<file path="src/rtl/vga_seq_pkg.sv">
// Shared definitions for the VGA demo sequencer: state encodings, LFSR taps, default seed.
// Latency: n/a. Backpressure: n/a.
package vga_seq_pkg;

  typedef enum logic [1:0] {
    S_TP24   = 2'd0,
    S_TP3    = 2'd1,
    S_DEMO24 = 2'd2,
    S_DEMO3  = 2'd3
  } seq_state_t;

  localparam int LFSR_TAP_A = 31;
  localparam int LFSR_TAP_B = 21;
  localparam int LFSR_TAP_C = 1;
  localparam int LFSR_TAP_D = 0;

  localparam logic [31:0] LFSR_SEED_DEFAULT = 32'hACE10001;

  function automatic logic [31:0] lfsr_next(input logic [31:0] r);
    return {r[30:0], r[LFSR_TAP_A] ^ r[LFSR_TAP_B] ^ r[LFSR_TAP_C] ^ r[LFSR_TAP_D]};
  endfunction

  // Strict ring order; there is no other legal transition.
  function automatic seq_state_t seq_next(input seq_state_t s);
    case (s)
      S_TP24:   return S_TP3;
      S_TP3:    return S_DEMO24;
      S_DEMO24: return S_DEMO3;
      default:  return S_TP24;
    endcase
  endfunction

endpackage

</file>
<file path="src/rtl/vga_demo_seq_btn_debounce.sv">
// Two-flop synchroniser plus stability debounce for one raw button or switch.
// Latency: 2 sync cycles + DEBOUNCE_CYC stable cycles before the level follows.
// Backpressure: none; free-running level output.
module btn_debounce #(
  parameter int DEBOUNCE_CYC = 400000
) (
  input  logic clk_dot,
  input  logic reset,
  input  logic btn_raw,
  output logic btn_db
);

  localparam int CW = (DEBOUNCE_CYC > 2) ? $clog2(DEBOUNCE_CYC) : 1;
  localparam logic [CW-1:0] CNT_LAST = CW'(DEBOUNCE_CYC - 1);

  logic          sync_q1;
  logic          sync_q2;
  logic [CW-1:0] stable_cnt;

  always_ff @(posedge clk_dot or posedge reset) begin
    if (reset) begin
      sync_q1    <= 1'b0;
      sync_q2    <= 1'b0;
      stable_cnt <= '0;
      btn_db     <= 1'b0;
    end else begin
      sync_q1 <= btn_raw;
      sync_q2 <= sync_q1;
      // Any return to the debounced level restarts the stability window.
      if (sync_q2 == btn_db) begin
        stable_cnt <= '0;
      end else if (stable_cnt == CNT_LAST) begin
        btn_db     <= sync_q2;
        stable_cnt <= '0;
      end else begin
        stable_cnt <= stable_cnt + 1'b1;
      end
    end
  end

endmodule

</file>
<file path="src/rtl/vga_demo_seq.sv">
// Frame-synchronous sequencer stepping the pattern core through TP24/TP3/DEMO24/DEMO3.
// Latency: frame_tick 1 cycle after vsync activation; state changes at the edge ending frame_tick.
// Backpressure: none; button presses collapse into a single pending step per frame.
module vga_demo_seq
  import vga_seq_pkg::*;
#(
  parameter int          FRAMES_PER_STATE = 600,
  parameter int          DEBOUNCE_CYC     = 400000,
  parameter bit          VSYNC_ACT_LOW    = 1'b0,
  parameter logic [31:0] LFSR_SEED        = LFSR_SEED_DEFAULT
) (
  input  logic        clk_dot,
  input  logic        reset,
  input  logic        vga_vsync,
  input  logic        btn_next,
  input  logic        btn_hold,
  output logic        mode_bit,
  output logic        color_3b,
  output logic [31:0] random_num,
  output logic [1:0]  seq_state,
  output logic        frame_tick
);

  localparam logic [15:0] CNT_LAST = 16'(FRAMES_PER_STATE - 1);

  logic        vs_act;
  logic        vs_prev;
  logic        next_db;
  logic        next_db_q;
  logic        hold_db;
  logic        next_rise;
  logic        advance;
  logic        pending;
  logic        pending_d;
  logic [15:0] frame_cnt;
  logic [15:0] frame_cnt_d;
  logic [31:0] lfsr;
  logic [1:0]  state_bits;
  seq_state_t  state;
  seq_state_t  state_d;

  btn_debounce #(.DEBOUNCE_CYC(DEBOUNCE_CYC)) u_db_next (
    .clk_dot (clk_dot),
    .reset   (reset),
    .btn_raw (btn_next),
    .btn_db  (next_db)
  );

  btn_debounce #(.DEBOUNCE_CYC(DEBOUNCE_CYC)) u_db_hold (
    .clk_dot (clk_dot),
    .reset   (reset),
    .btn_raw (btn_hold),
    .btn_db  (hold_db)
  );

  assign vs_act    = vga_vsync ^ VSYNC_ACT_LOW;
  assign next_rise = next_db & ~next_db_q;

  // vs_prev resets to the active level so vsync already active at release is not a new frame.
  always_ff @(posedge clk_dot or posedge reset) begin
    if (reset) begin
      vs_prev    <= 1'b1;
      frame_tick <= 1'b0;
      next_db_q  <= 1'b0;
      state      <= S_TP24;
      frame_cnt  <= '0;
      pending    <= 1'b0;
    end else begin
      vs_prev    <= vs_act;
      frame_tick <= vs_act & ~vs_prev;
      next_db_q  <= next_db;
      state      <= state_d;
      frame_cnt  <= frame_cnt_d;
      pending    <= pending_d;
    end
  end

  always_comb begin
    state_d     = state;
    frame_cnt_d = frame_cnt;
    pending_d   = pending;
    advance     = frame_tick & (pending | (~hold_db & (frame_cnt == CNT_LAST)));
    if (advance) begin
      state_d     = seq_next(state);
      frame_cnt_d = '0;
      pending_d   = 1'b0;
    end else if (frame_tick && !hold_db && frame_cnt != CNT_LAST) begin
      frame_cnt_d = frame_cnt + 16'd1;
    end
    // A press landing on the advance cycle survives the clear.
    if (next_rise) begin
      pending_d = 1'b1;
    end
  end

  always_ff @(posedge clk_dot or posedge reset) begin
    if (reset) begin
      lfsr <= LFSR_SEED;
    end else if (lfsr == '0) begin
      lfsr <= LFSR_SEED;
    end else begin
      lfsr <= lfsr_next(lfsr);
    end
  end

  assign state_bits = state;
  assign seq_state  = state_bits;
  assign mode_bit   = state_bits[1];
  assign color_3b   = state_bits[0];
  assign random_num = lfsr;

endmodule

</file>
<file path="config.mk">
export PLATFORM = asap7
export DESIGN_NAME = vga_demo_seq
export DESIGN_NICKNAME = d
export VERILOG_FILES = /design/src/rtl/vga_seq_pkg.sv /design/src/rtl/vga_demo_seq_btn_debounce.sv /design/src/rtl/vga_demo_seq.sv
export SDC_FILE = /design/constraint.sdc
export NUM_CORES = 1
export LEC_CHECK = 0
export ABC_AREA = 1
export BUFFER_PORTS_ARGS = -buffer_cell BUFx2_ASAP7_75t_R
export CAP_MARGIN = 20
export CORE_ASPECT_RATIO = 0.7
export CORE_MARGIN = 0.75
export CORE_UTILIZATION = 32
export CORNER = BC
export CTS_BUF_LIST = BUFx16f_ASAP7_75t_R
export DETAILED_ROUTE_END_ITERATION = 10
export SLEW_MARGIN = 40
export SYNTH_ARGS = -nofsm -noshare
export SYNTH_HDL_FRONTEND = slang
export SYNTH_SLANG_ARGS = --single-unit
</file>
<file path="constraint.sdc">
# times in ps, capacitances in fF
create_clock -name clk_dot -period 689 [get_ports clk_dot]
set_clock_uncertainty 5 [all_clocks]
set_input_delay 34.45 -clock clk_dot [delete_from_list [all_inputs] [get_ports clk_dot]]
set_output_delay 34.45 -clock clk_dot [all_outputs]
set_load 3 [all_outputs]
</file>
==> results of run 1 <==
## worst paths after layout
check                                             start                        to  slack, ps  depth (start not counted)
worst max-delay path            u_db_hold.stable_cnt[0]  u_db_hold.stable_cnt[11]        482                          7
worst min-delay path                           btn_hold         u_db_hold.sync_q1          1                          2
worst max register to register  u_db_hold.stable_cnt[0]  u_db_hold.stable_cnt[11]        482                          7
worst min register to register        u_db_hold.sync_q1         u_db_hold.sync_q2         27                          1
max in group asynchronous                         reset             random_num[0]        508                          3
min in group asynchronous                         reset   u_db_hold.stable_cnt[3]         26                          2
## worst max-delay path, stage by stage (launching register included)
cell and delay [ps]:
DFFASRHQNx1 61, NOR2x2 16, NAND2x2 19, INVx3 11, NAND3x2 14, NOR2x1 14
AOI21x1 23, AND3x2 27
## power by group through the flow
stage,registers [W],clock network (W),logic [W]
2_1_floorplan,0.000164,0,0.0000412
3_3_place_gp,0.000164,0,0.0000450
3_5_place_dp,0.000165,0,0.0000453
4_1_cts,0.000162,0.000222,0.0000462
5_1_grt,0.000162,0.000227,0.0000493
6_report,0.000162,0.000219,0.0000463
## cell usage in the layout (no fill, tap or decap), types with 6 or more instances in the layout
cell,count
INVx3,6
OAI21x1,18
NOR3x1,7
TIEHIx1,98
OA21x2,7
INVx1,93
AOI21x1,14
OR4x1,12
AND4x1,11
DFFASRHQNx1,98
BUFx16f,9
NOR2x1,54
XOR2x2,10
AND3x1,38
NAND2x1,66
NOR2x2,6
BUFx2,46
AND2x2,19
AO21x1,14
## logic make-up after synthesis
logic type	Yosys count
buf+inv	106
compound gates	56
xor+xnor	13
other cells	1
flops	98
simple gates	228
## sequential cells by signal, summed over array words and instances, names as in the netlist, 2 cells and up
register	flops
u_db_hold.stable_cnt	19
seq_state	2
u_db_next.stable_cnt	19
frame_cnt	16
random_num	32
## per-layer routing
metal | vias up | share of wire | wire length, um | track usage
M1 | 1760 | - | - | -
M2 | 2606 | 0.44 | 548 | 0.139
M3 | 175 | 0.48 | 588 | 0.109
M4 | 28 | 0.061 | 75 | 0.0210
M5 | 0 | 0.020 | 25 | 0.0113
M6 | 0 | 0 | 0 | 0
M7 | - | 0 | 0 | 0
## area by class of cell
class / instances / area share
clock inverters: 7 / 0.0122
repair buffers: 47 / 0.0399
tie cells: 98 / 0.0497
clock buffers: 9 / 0.0335
flip-flops and latches: 98 / 0.430
inverters: 100 / 0.0524
well taps: 92 / 0.0311
multi-input cells: 297 / 0.351
## through the flow
step | cells | total power, W | utilization
final | 748 | 0.000427 | 0.386
after global routing | 748 | 0.000439 | 0.386
after CTS | 748 | 0.000430 | 0.386
after detailed placement | 727 | 0.000210 | 0.367
after global placement | 727 | 0.000209 | 0.367
after floorplan | 599 | 0.000205 | -
## repair_timing
| action | CTS | global route |
|---|---|---|
| endpoints found under the setup margin | 0 | 0 |
| hold buffers | 5 | 0 |
| gates resized for setup | 0 | 0 |
| hold endpoints to repair | 3 | 0 |
==> results_dict.tcl, run 1 <==
set metrics [dict create \
    drive_gt1_frac 0.192 \
    multi_input_area_um2 30.3 \
    grt_pass1_wl_um 2060 \
    areaGrowthSynthToFinish_pct 19.0 \
    intPower_w 0.000293 \
    avgSynthCellArea_um2 0.144 \
    hold_viol 0 \
    synth_comb_area_leader "simple AND/OR/NAND/NOR gates" \
    grt_pass1_vias 4342 \
    hold-worst-slack_ps 1.42 \
    fmax_ghz 4.83 \
    place.detailed.hpwl_um 920 \
    critPathMaxFanout 7 \
    netlist.top_cell.by_area "DFFASRHQNx1" \
    grt_start_max_net_pins 51 \
    p_leak_nw 40.2 \
    synth_area_leaders "DFFASRHQNx1, NAND2x1, NOR2x1" \
    fin_crit_sh 0.300 \
    vdd_drop_max_v 0.00215 \
    ys_seq_area_frac 0.512 \
    antenna_left 0 \
    routed_wl_um 1240 \
    end_kind "register" \
    route.detailed.drc 0 \
    post-cts-setup-buffer-count 0 \
    drt-vias-per-instance 6.11 \
    rows 46 \
    clk_path_buf_depth 2 \
    yosysMostFrequentCell "DFFASRHQNx1" \
    gp_congestion 0.541 \
    worstMarginPinSlew_ps 165 \
    grt-ovfl-total 0 \
    ys.flop_type "DFFASRHQNx1" \
    seqPwrFrac 0.379 \
    maxCapViolCount 0 \
    p_sw_w 0.000133 \
    numCtsBuffers 9 \
    period_minus_slack_ps 207 \
    clk_latency_ps 41 \
    maxSlewHeadroom 0.485 \
    nets 656 \
    drv_slew 0 \
    wl_per_cell_um 1.65 \
    die-width_um 19.5 \
    ys_warn_count 1 \
    io_buffers 41 \
    ys_ff_latch 98 \
    dp_slack_ps 475 \
    setup-tns-final_ps 0 \
    regArea_um2 37.1 \
    arrival_ps 227 \
    grt_usage 0.0571 \
    firstDrtPassIters 4 \
    insertedDiodeCount 0 \
    synth_area_um2 72.5 \
    synthSimpleGateAreaFrac 0.304 \
    core_um2 223 \
    synth_adder_area_share 0 \
    cts_tree "built" \
    power_per_cell_area_mw_per_mm2 4950 \
    h-tree-depth 3 \
    synth_cell_types 30 \
    power_frac_clock 0.513 \
    start_kind "register" \
    final_area_um2 86.3 \
    vias 4569 \
    async_flop_share 1.00 \
    syn_inst 502 \
    status "completed" \
    fillers 1087 \
    rsz0062_at_grt "false" \
    swShare 0.312 \
    timing.final.ws_setup_ps 482 \
    synth_compound_area_frac 0.0849 \
    initial_utilization 0.325 \
    die-area_um2 275 \
    synth-xor-area-share 0.0288 \
    setup_viol 0 \
    num_io_pins 42 \
    critPathRequiredTime_ps 709 \
    combinationalPowerShare 0.108 \
    hold_class "in -> reg" \
    clk_pin_slew_worst_paths_ps 11 \
    drt_iter0_markers 102 \
    path_class "reg -> reg" \
    clock-root-buffer "BUFx16f" \
    clock-sinks 98 \
    dpl_cell_area_um2 82.0 \
    synth_top_area_share 0.512 \
    die_y_um 14.1 \
    synth_commonest_cells "DFFASRHQNx1, INVx1, NAND2x1, NOR2x1, AND3x1" \
]
Power figures use the tool's default switching activity.
==> run 2: changes to the inputs <==
- ABC_AREA: 1 -> 0
- clock period: 689 -> 180 ps (I/O delays scaled with it)
==> run 2 against run 1 <==
  * The flow now finishes with violations (setup timing)
  * Setup slack lost 500 ps
  * Routed wire length grew 1.5%
  * Global-route usage grew 0.60 points
  * Sequential power grew to 3.7 times the previous value
  * Cell area grew 2.8%
  * Worst hold slack gained 0.81 ps
  * Clock power grew to 3.8 times the previous value
  * Critical endpoint is now u_db_next.stable_cnt[12]
  * Largest power group unchanged
  * Highest routed layer unchanged
==> results_dict.tcl, run 2 <==
set metrics [dict create \
    io_buffers 41 \
    place.detailed.hpwl_um 918 \
    grt-ovfl-total 0 \
    worstMarginPinSlew_ps 115 \
    cp_top_family "simple AND/OR/NAND/NOR gates" \
    die_y_um 13.6 \
    die-width_um 18.7 \
    ys_ff_latch 98 \
    seqPwrFrac 0.362 \
    vdd_drop_max_v 0.00815 \
    synth_commonest_cells "DFFASRHQNx1, INVx1, AND3x1, NAND2x1, OAI21x1" \
    maxSlewHeadroom 0.642 \
    power_per_cell_area_mw_per_mm2 18600 \
    drive_gt1_frac 0.351 \
    violations "setup timing" \
    dpl_cell_area_um2 82.3 \
    grt_start_max_net_pins 31 \
    holdPathStages 4 \
    clk_latency_ps 39 \
    end_kind "register" \
    setup_viol 33 \
    swShare 0.295 \
    synth_area_leaders "DFFASRHQNx1, AND3x1, OAI21x1" \
    routed_wl_um 1260 \
    period_minus_slack_ps 196 \
    die-area_um2 254 \
    rows 44 \
    clock-root-buffer "BUFx16f" \
    dp_slack_ps -18.2 \
    hold-worst-slack_ps 2.23 \
    route.detailed.drc 0 \
    timing.final.ws_setup_ps -15.7 \
    drv_slew 0 \
    netlist.top_cell.by_area "DFFASRHQNx1" \
    combinationalPowerShare 0.131 \
    crit_chain "OR5x1 > OR4x2 > BUFx3 > OAI21x1 > OA211x2" \
    critPathMaxFanout 7 \
    synth_top_area_share 0.558 \
    ys_seq_area_frac 0.558 \
    setup-tns-final_ps -224 \
    wl_per_cell_um 1.71 \
    final_area_um2 88.7 \
    p_sw_w 0.000485 \
    drt_iter0_markers 98 \
    critPathRequiredTime_ps 198 \
    cp.depth 5 \
    grt_usage 0.0631 \
    avgSynthCellArea_um2 0.165 \
    grt_pass1_wl_um 2070 \
    ys.flop_type "DFFASRHQNx1" \
    async_flop_share 1.00 \
    numCtsBuffers 9 \
    slowest_stage "DFFASRHQNx1" \
    hold_viol 0 \
    rsz0062_at_grt "true" \
    yosysMostFrequentCell "DFFASRHQNx1" \
    status "complete, but fails checks" \
    insertedDiodeCount 0 \
    r2r_cells 5 \
    drt-vias-per-instance 6.29 \
    synth_cell_types 28 \
    h-tree-depth 3 \
    fmax_ghz 5.11 \
    dr_wl_m4_um 109 \
    grt_pass1_vias 4272 \
    fillers 975 \
    power_frac_clock 0.507 \
    start_kind "register" \
    intPower_w 0.00116 \
    clk_pin_slew_worst_paths_ps 10 \
    vias 4605 \
    num_io_pins 42 \
    ys_warn_count 1 \
    nets 644 \
    fin_crit_sh 1.09 \
    clk_path_buf_depth 2 \
    path_class "reg -> reg" \
    firstDrtPassIters 3 \
    arrival_ps 214 \
    crit_path_max_incr_delay_ps 43 \
    largest_reg_flops 32 \
    mostFrequentLayoutCells "DFFASRHQNx1, TIEHIx1, BUFx3, INVx1, BUFx2" \
    synth_area_um2 66.6 \
    clock-sinks 98 \
    initial_utilization 0.326 \
    route.m3.wl_um 569 \
    core_um2 205 \
    path_buf_inv 1 \
    antenna_left 0 \
    p_leak_nw 48.8 \
    maxCapViolCount 0 \
    cts_tree "built" \
    syn_inst 405 \
    hold_class "in -> reg" \
    wl_m2_um 551 \
    areaGrowthSynthToFinish_pct 33.2 \
    gp_congestion 0.551 \
]
[run 2: cell types whose count changed after synthesis, moves of 12 or more]
cell,delta
BUFx2,+12
OR3x1,+21
OR5x1,+14
NOR2x1,-52
NAND2x1,-36
INVx1,-33
[run 2: path summary, 6_finish.rpt]
check,startpoint,slack [ps],to
hold reg to reg,u_db_next.sync_q1,27,u_db_next.sync_q2
min in group asynchronous,reset,10,random_num[24]
setup / recovery,u_db_next.stable_cnt[1],-16,u_db_next.stable_cnt[12]
max in group asynchronous,reset,91,random_num[7]
hold / removal,btn_hold,2,u_db_hold.sync_q1
setup reg to reg,u_db_next.stable_cnt[1],-16,u_db_next.stable_cnt[12]
[run 2: layout make-up]
cell class,instances,area (um^2),share of cell area
inverter,61,2.70,0.0304
multi-input combinational,228,25.8,0.291
clock inverter,7,1.05,0.0118
clock buffer,9,2.89,0.0325
sequential,98,37.1,0.419
timing repair buffer,143,12.3,0.139
tap,88,2.57,0.0289
tie,98,4.29,0.0483
[run 2: kinds of logic (layout without fill, tap and decap cells)]
| family | count (synthesis) | count (layout) | share of synthesized area |
|---|---|---|---|
| AOI/OAI and AO/OA | 60 | 61 | 0.125 |
| xor gates and xnor gates | 13 | 13 | 0.0313 |
| buffers and inverters | 79 | 220 | 0.0619 |
| DFF | 98 | 98 | 0.558 |
| other | 1 | 98 | 0.000656 |
| and+or+nand+nor | 154 | 154 | 0.224 |
[run 2: metrics by stage]
stage               instances  utilization  power, W
CTS                       728        0.430   0.00165
global placement          695        0.402  0.000803
floorplan                 502            -  0.000746
detailed placement        695        0.402  0.000805
global route              732        0.434   0.00169
finish                    732        0.434   0.00165
[run 2: metal layers]
| layer | vias up | global-route usage | share of wire |
|---|---|---|---|
| M2 | 2615 | 0.163 | 0.44 |
| M7 | - | 0 | 0 |
| M3 | 205 | 0.112 | 0.45 |
| M1 | 1752 | - | - |
| M4 | 33 | 0.0226 | 0.087 |
| M6 | 0 | 0 | 0 |
| M5 | 0 | 0.0133 | 0.019 |
[run 2: power groups by stage]
stage	Sequential, W	Clock, W	Combinational [W]
finish	0.000596	0.000834	0.000216
floorplan	0.000622	0	0.000125
detailed placement	0.000607	0	0.000198
global placement	0.000607	0	0.000196
global route	0.000598	0.000868	0.000229
CTS	0.000597	0.000847	0.000204
[run 2: worst min-delay path: cells and delay by family]
family	cells	cell delay (ps)
buffers and inverters	4	46
[run 2: timing repair]
action,in CTS,in global routing
endpoints found under the setup margin,33,40
cloned,1,1
hold buffers,13,0
hold endpoints to repair,18,0
setup buffers,4,3
resized for setup,10,6
pin swaps,13,16
==> run 3: changes to the inputs <==
- CORE_MARGIN: 0.75 -> default
==> run 3 against run 2 <==
  * Highest routed layer unchanged
  * Global-route usage fell by 0.41 points
  * The run still ends with setup timing unresolved
  * Largest power group unchanged
  * Sequential power hardly changed
  * First-iteration DRC count rose by 41%
  * Flip-flop and latch count unchanged
  * Critical endpoint is now u_db_next.stable_cnt[18]
  * Core utilization is 0.62 points higher
  * Largest cell class unchanged
==> results_dict.tcl, run 3 (same netlist as run 2, synthesis figures left out) <==
set metrics [dict create \
    status "complete, but fails checks" \
    violations "setup timing" \
    period_minus_slack_ps 191 \
    h-tree-depth 3 \
    path_class "reg -> reg" \
    die-width_um 19.2 \
    grt_usage 0.0590 \
    initial_utilization 0.327 \
    arrival_ps 211 \
    drive_gt1_frac 0.352 \
    use_m4 0.0234 \
    maxCapViolCount 0 \
    io_buffers 41 \
    place_inst 695 \
    clk_latency_ps 41 \
    p_leak_nw 49.4 \
    clock-root-buffer "BUFx16f" \
    gp_congestion 0.564 \
    die_y_um 14.1 \
    firstDrtPassIters 4 \
    hold_class "in -> async" \
    vdd_drop_max_v 0.00969 \
    seqPwrFrac 0.351 \
    insertedDiodeCount 0 \
    numCtsBuffers 9 \
    setup-tns-final_ps -215 \
    core_um2 204 \
    swShare 0.307 \
    worstMarginPinSlew_ps 114 \
    combinationalPowerShare 0.133 \
    drv_slew 0 \
    grt_start_max_net_pins 32 \
    slowest_stage "OR5x1" \
    clock-sinks 98 \
    start_kind "register" \
    crit_chain "OR5x1 > OR5x1 > BUFx3 > OAI21x1 > AND3x1" \
    fin_cells 736 \
    crit_path_max_incr_delay_ps 42 \
    areaGrowthSynthToFinish_pct 34.7 \
    clk_path_buf_depth 2 \
    num_io_pins 42 \
    drt-vias-per-instance 6.45 \
    vias 4747 \
    largest_reg_flops 32 \
    grt-ovfl-total 0 \
    power_per_cell_area_mw_per_mm2 18900 \
    fin_crit_sh 1.06 \
    p_sw_w 0.000521 \
    rsz0062_at_grt "true" \
    top_usage_layer "M2" \
    intPower_w 0.00118 \
    drt_iter0_markers 138 \
    wl_per_cell_um 1.74 \
    grt_pass1_vias 4377 \
    cp_top_family "simple AND/OR/NAND/NOR gates" \
    maxSlewHeadroom 0.644 \
    hold_viol 0 \
    grtUsagem3 0.109 \
    rows 44 \
    clk_pin_slew_worst_paths_ps 13 \
    place.detailed.hpwl_um 944 \
    setup_viol 31 \
    route.detailed.drc 0 \
    critPathRequiredTime_ps 200 \
    timing.final.ws_setup_ps -10.9 \
    power_frac_clock 0.517 \
    antenna_left 0 \
    mostFrequentLayoutCells "DFFASRHQNx1, TIEHIx1, BUFx3, INVx1, BUFx2" \
    end_kind "register" \
    path_buf_inv 1 \
    routed_wl_um 1280 \
    grt_pass1_wl_um 2070 \
    nets 648 \
    path_common_cell "OR5x1" \
    fmax_ghz 5.24 \
    hold-worst-slack_ps 8.79 \
    globalRoutem2Util 0.145 \
    cts_tree "built" \
    fillers 944 \
    critPathMaxFanout 5 \
    die-area_um2 271 \
]
## run 3: path summary, 6_finish.rpt
kind | start | end | slack [ps] | cells after the start
setup / recovery | u_db_next.stable_cnt[4] | u_db_next.stable_cnt[18] | -11 | 5
hold / removal | reset | random_num[25] | 9 | 4
max in group asynchronous | reset | u_db_hold.stable_cnt[9] | 90 | 5
setup reg to reg | u_db_next.stable_cnt[4] | u_db_next.stable_cnt[18] | -11 | 5
min in group clk_dot | btn_next | u_db_next.sync_q1 | 12 | 5
hold reg to reg | u_db_hold.sync_q1 | u_db_hold.sync_q2 | 27 | 1
## run 3: metrics by stage
step / setup slack [ps] / cell area [um^2] / total power (W) / utilization
after global routing: -14.9 / 89.7 / 0.00174 / 0.440
after detailed placement: -9.40 / 82.5 / 0.000808 / 0.404
final: -10.9 / 89.7 / 0.00170 / 0.440
after CTS: -11.7 / 88.6 / 0.00170 / 0.434
after global placement: -8.43 / 82.5 / 0.000806 / 0.404
after floorplan: -24.2 / 71.1 / 0.000746 / -
## run 3: power by group through the flow
| stage | registers [W] | logic (W) | clock network [W] |
|---|---|---|---|
| after floorplan | 0.000622 | 0.000125 | 0 |
| after global placement | 0.000607 | 0.000199 | 0 |
| after detailed placement | 0.000607 | 0.000201 | 0 |
| after CTS | 0.000596 | 0.000215 | 0.000885 |
| after global routing | 0.000597 | 0.000234 | 0.000908 |
| final | 0.000595 | 0.000225 | 0.000877 |
## run 3: final cells by class
cell class	instances	area, um^2	area share
flip-flops and latches	98	37.1	0.414
multi-input cells	229	25.9	0.288
repair buffers	146	12.6	0.141
tie cells	98	4.29	0.0478
clock buffers	9	2.89	0.0322
inverters	61	2.68	0.0299
well taps	88	2.57	0.0286
clock inverters	7	1.66	0.0185
## run 3: layer usage
| layer | wire [um] | up-vias |
|---|---|---|
| M5 | 24 | 0 |
| M7 | 0 | - |
| M2 | 550 | 2724 |
| M4 | 105 | 28 |
| M3 | 596 | 233 |
| M1 | - | 1762 |
| M6 | 0 | 0 |
## run 3: tightest hold or removal path: cells and delay by family
kind | cells | cell delay, ps
buffers and inverters | 4 | 72
## run 3: what timing repair did
action | CTS | global route
setup buffers | 4 | 5
cloned | 1 | 1
pin swaps | 13 | 16
endpoints found under the hold margin | 20 | 0
hold buffers | 14 | 0
resized for setup | 1 | 9
setup endpoints to repair | 33 | 47
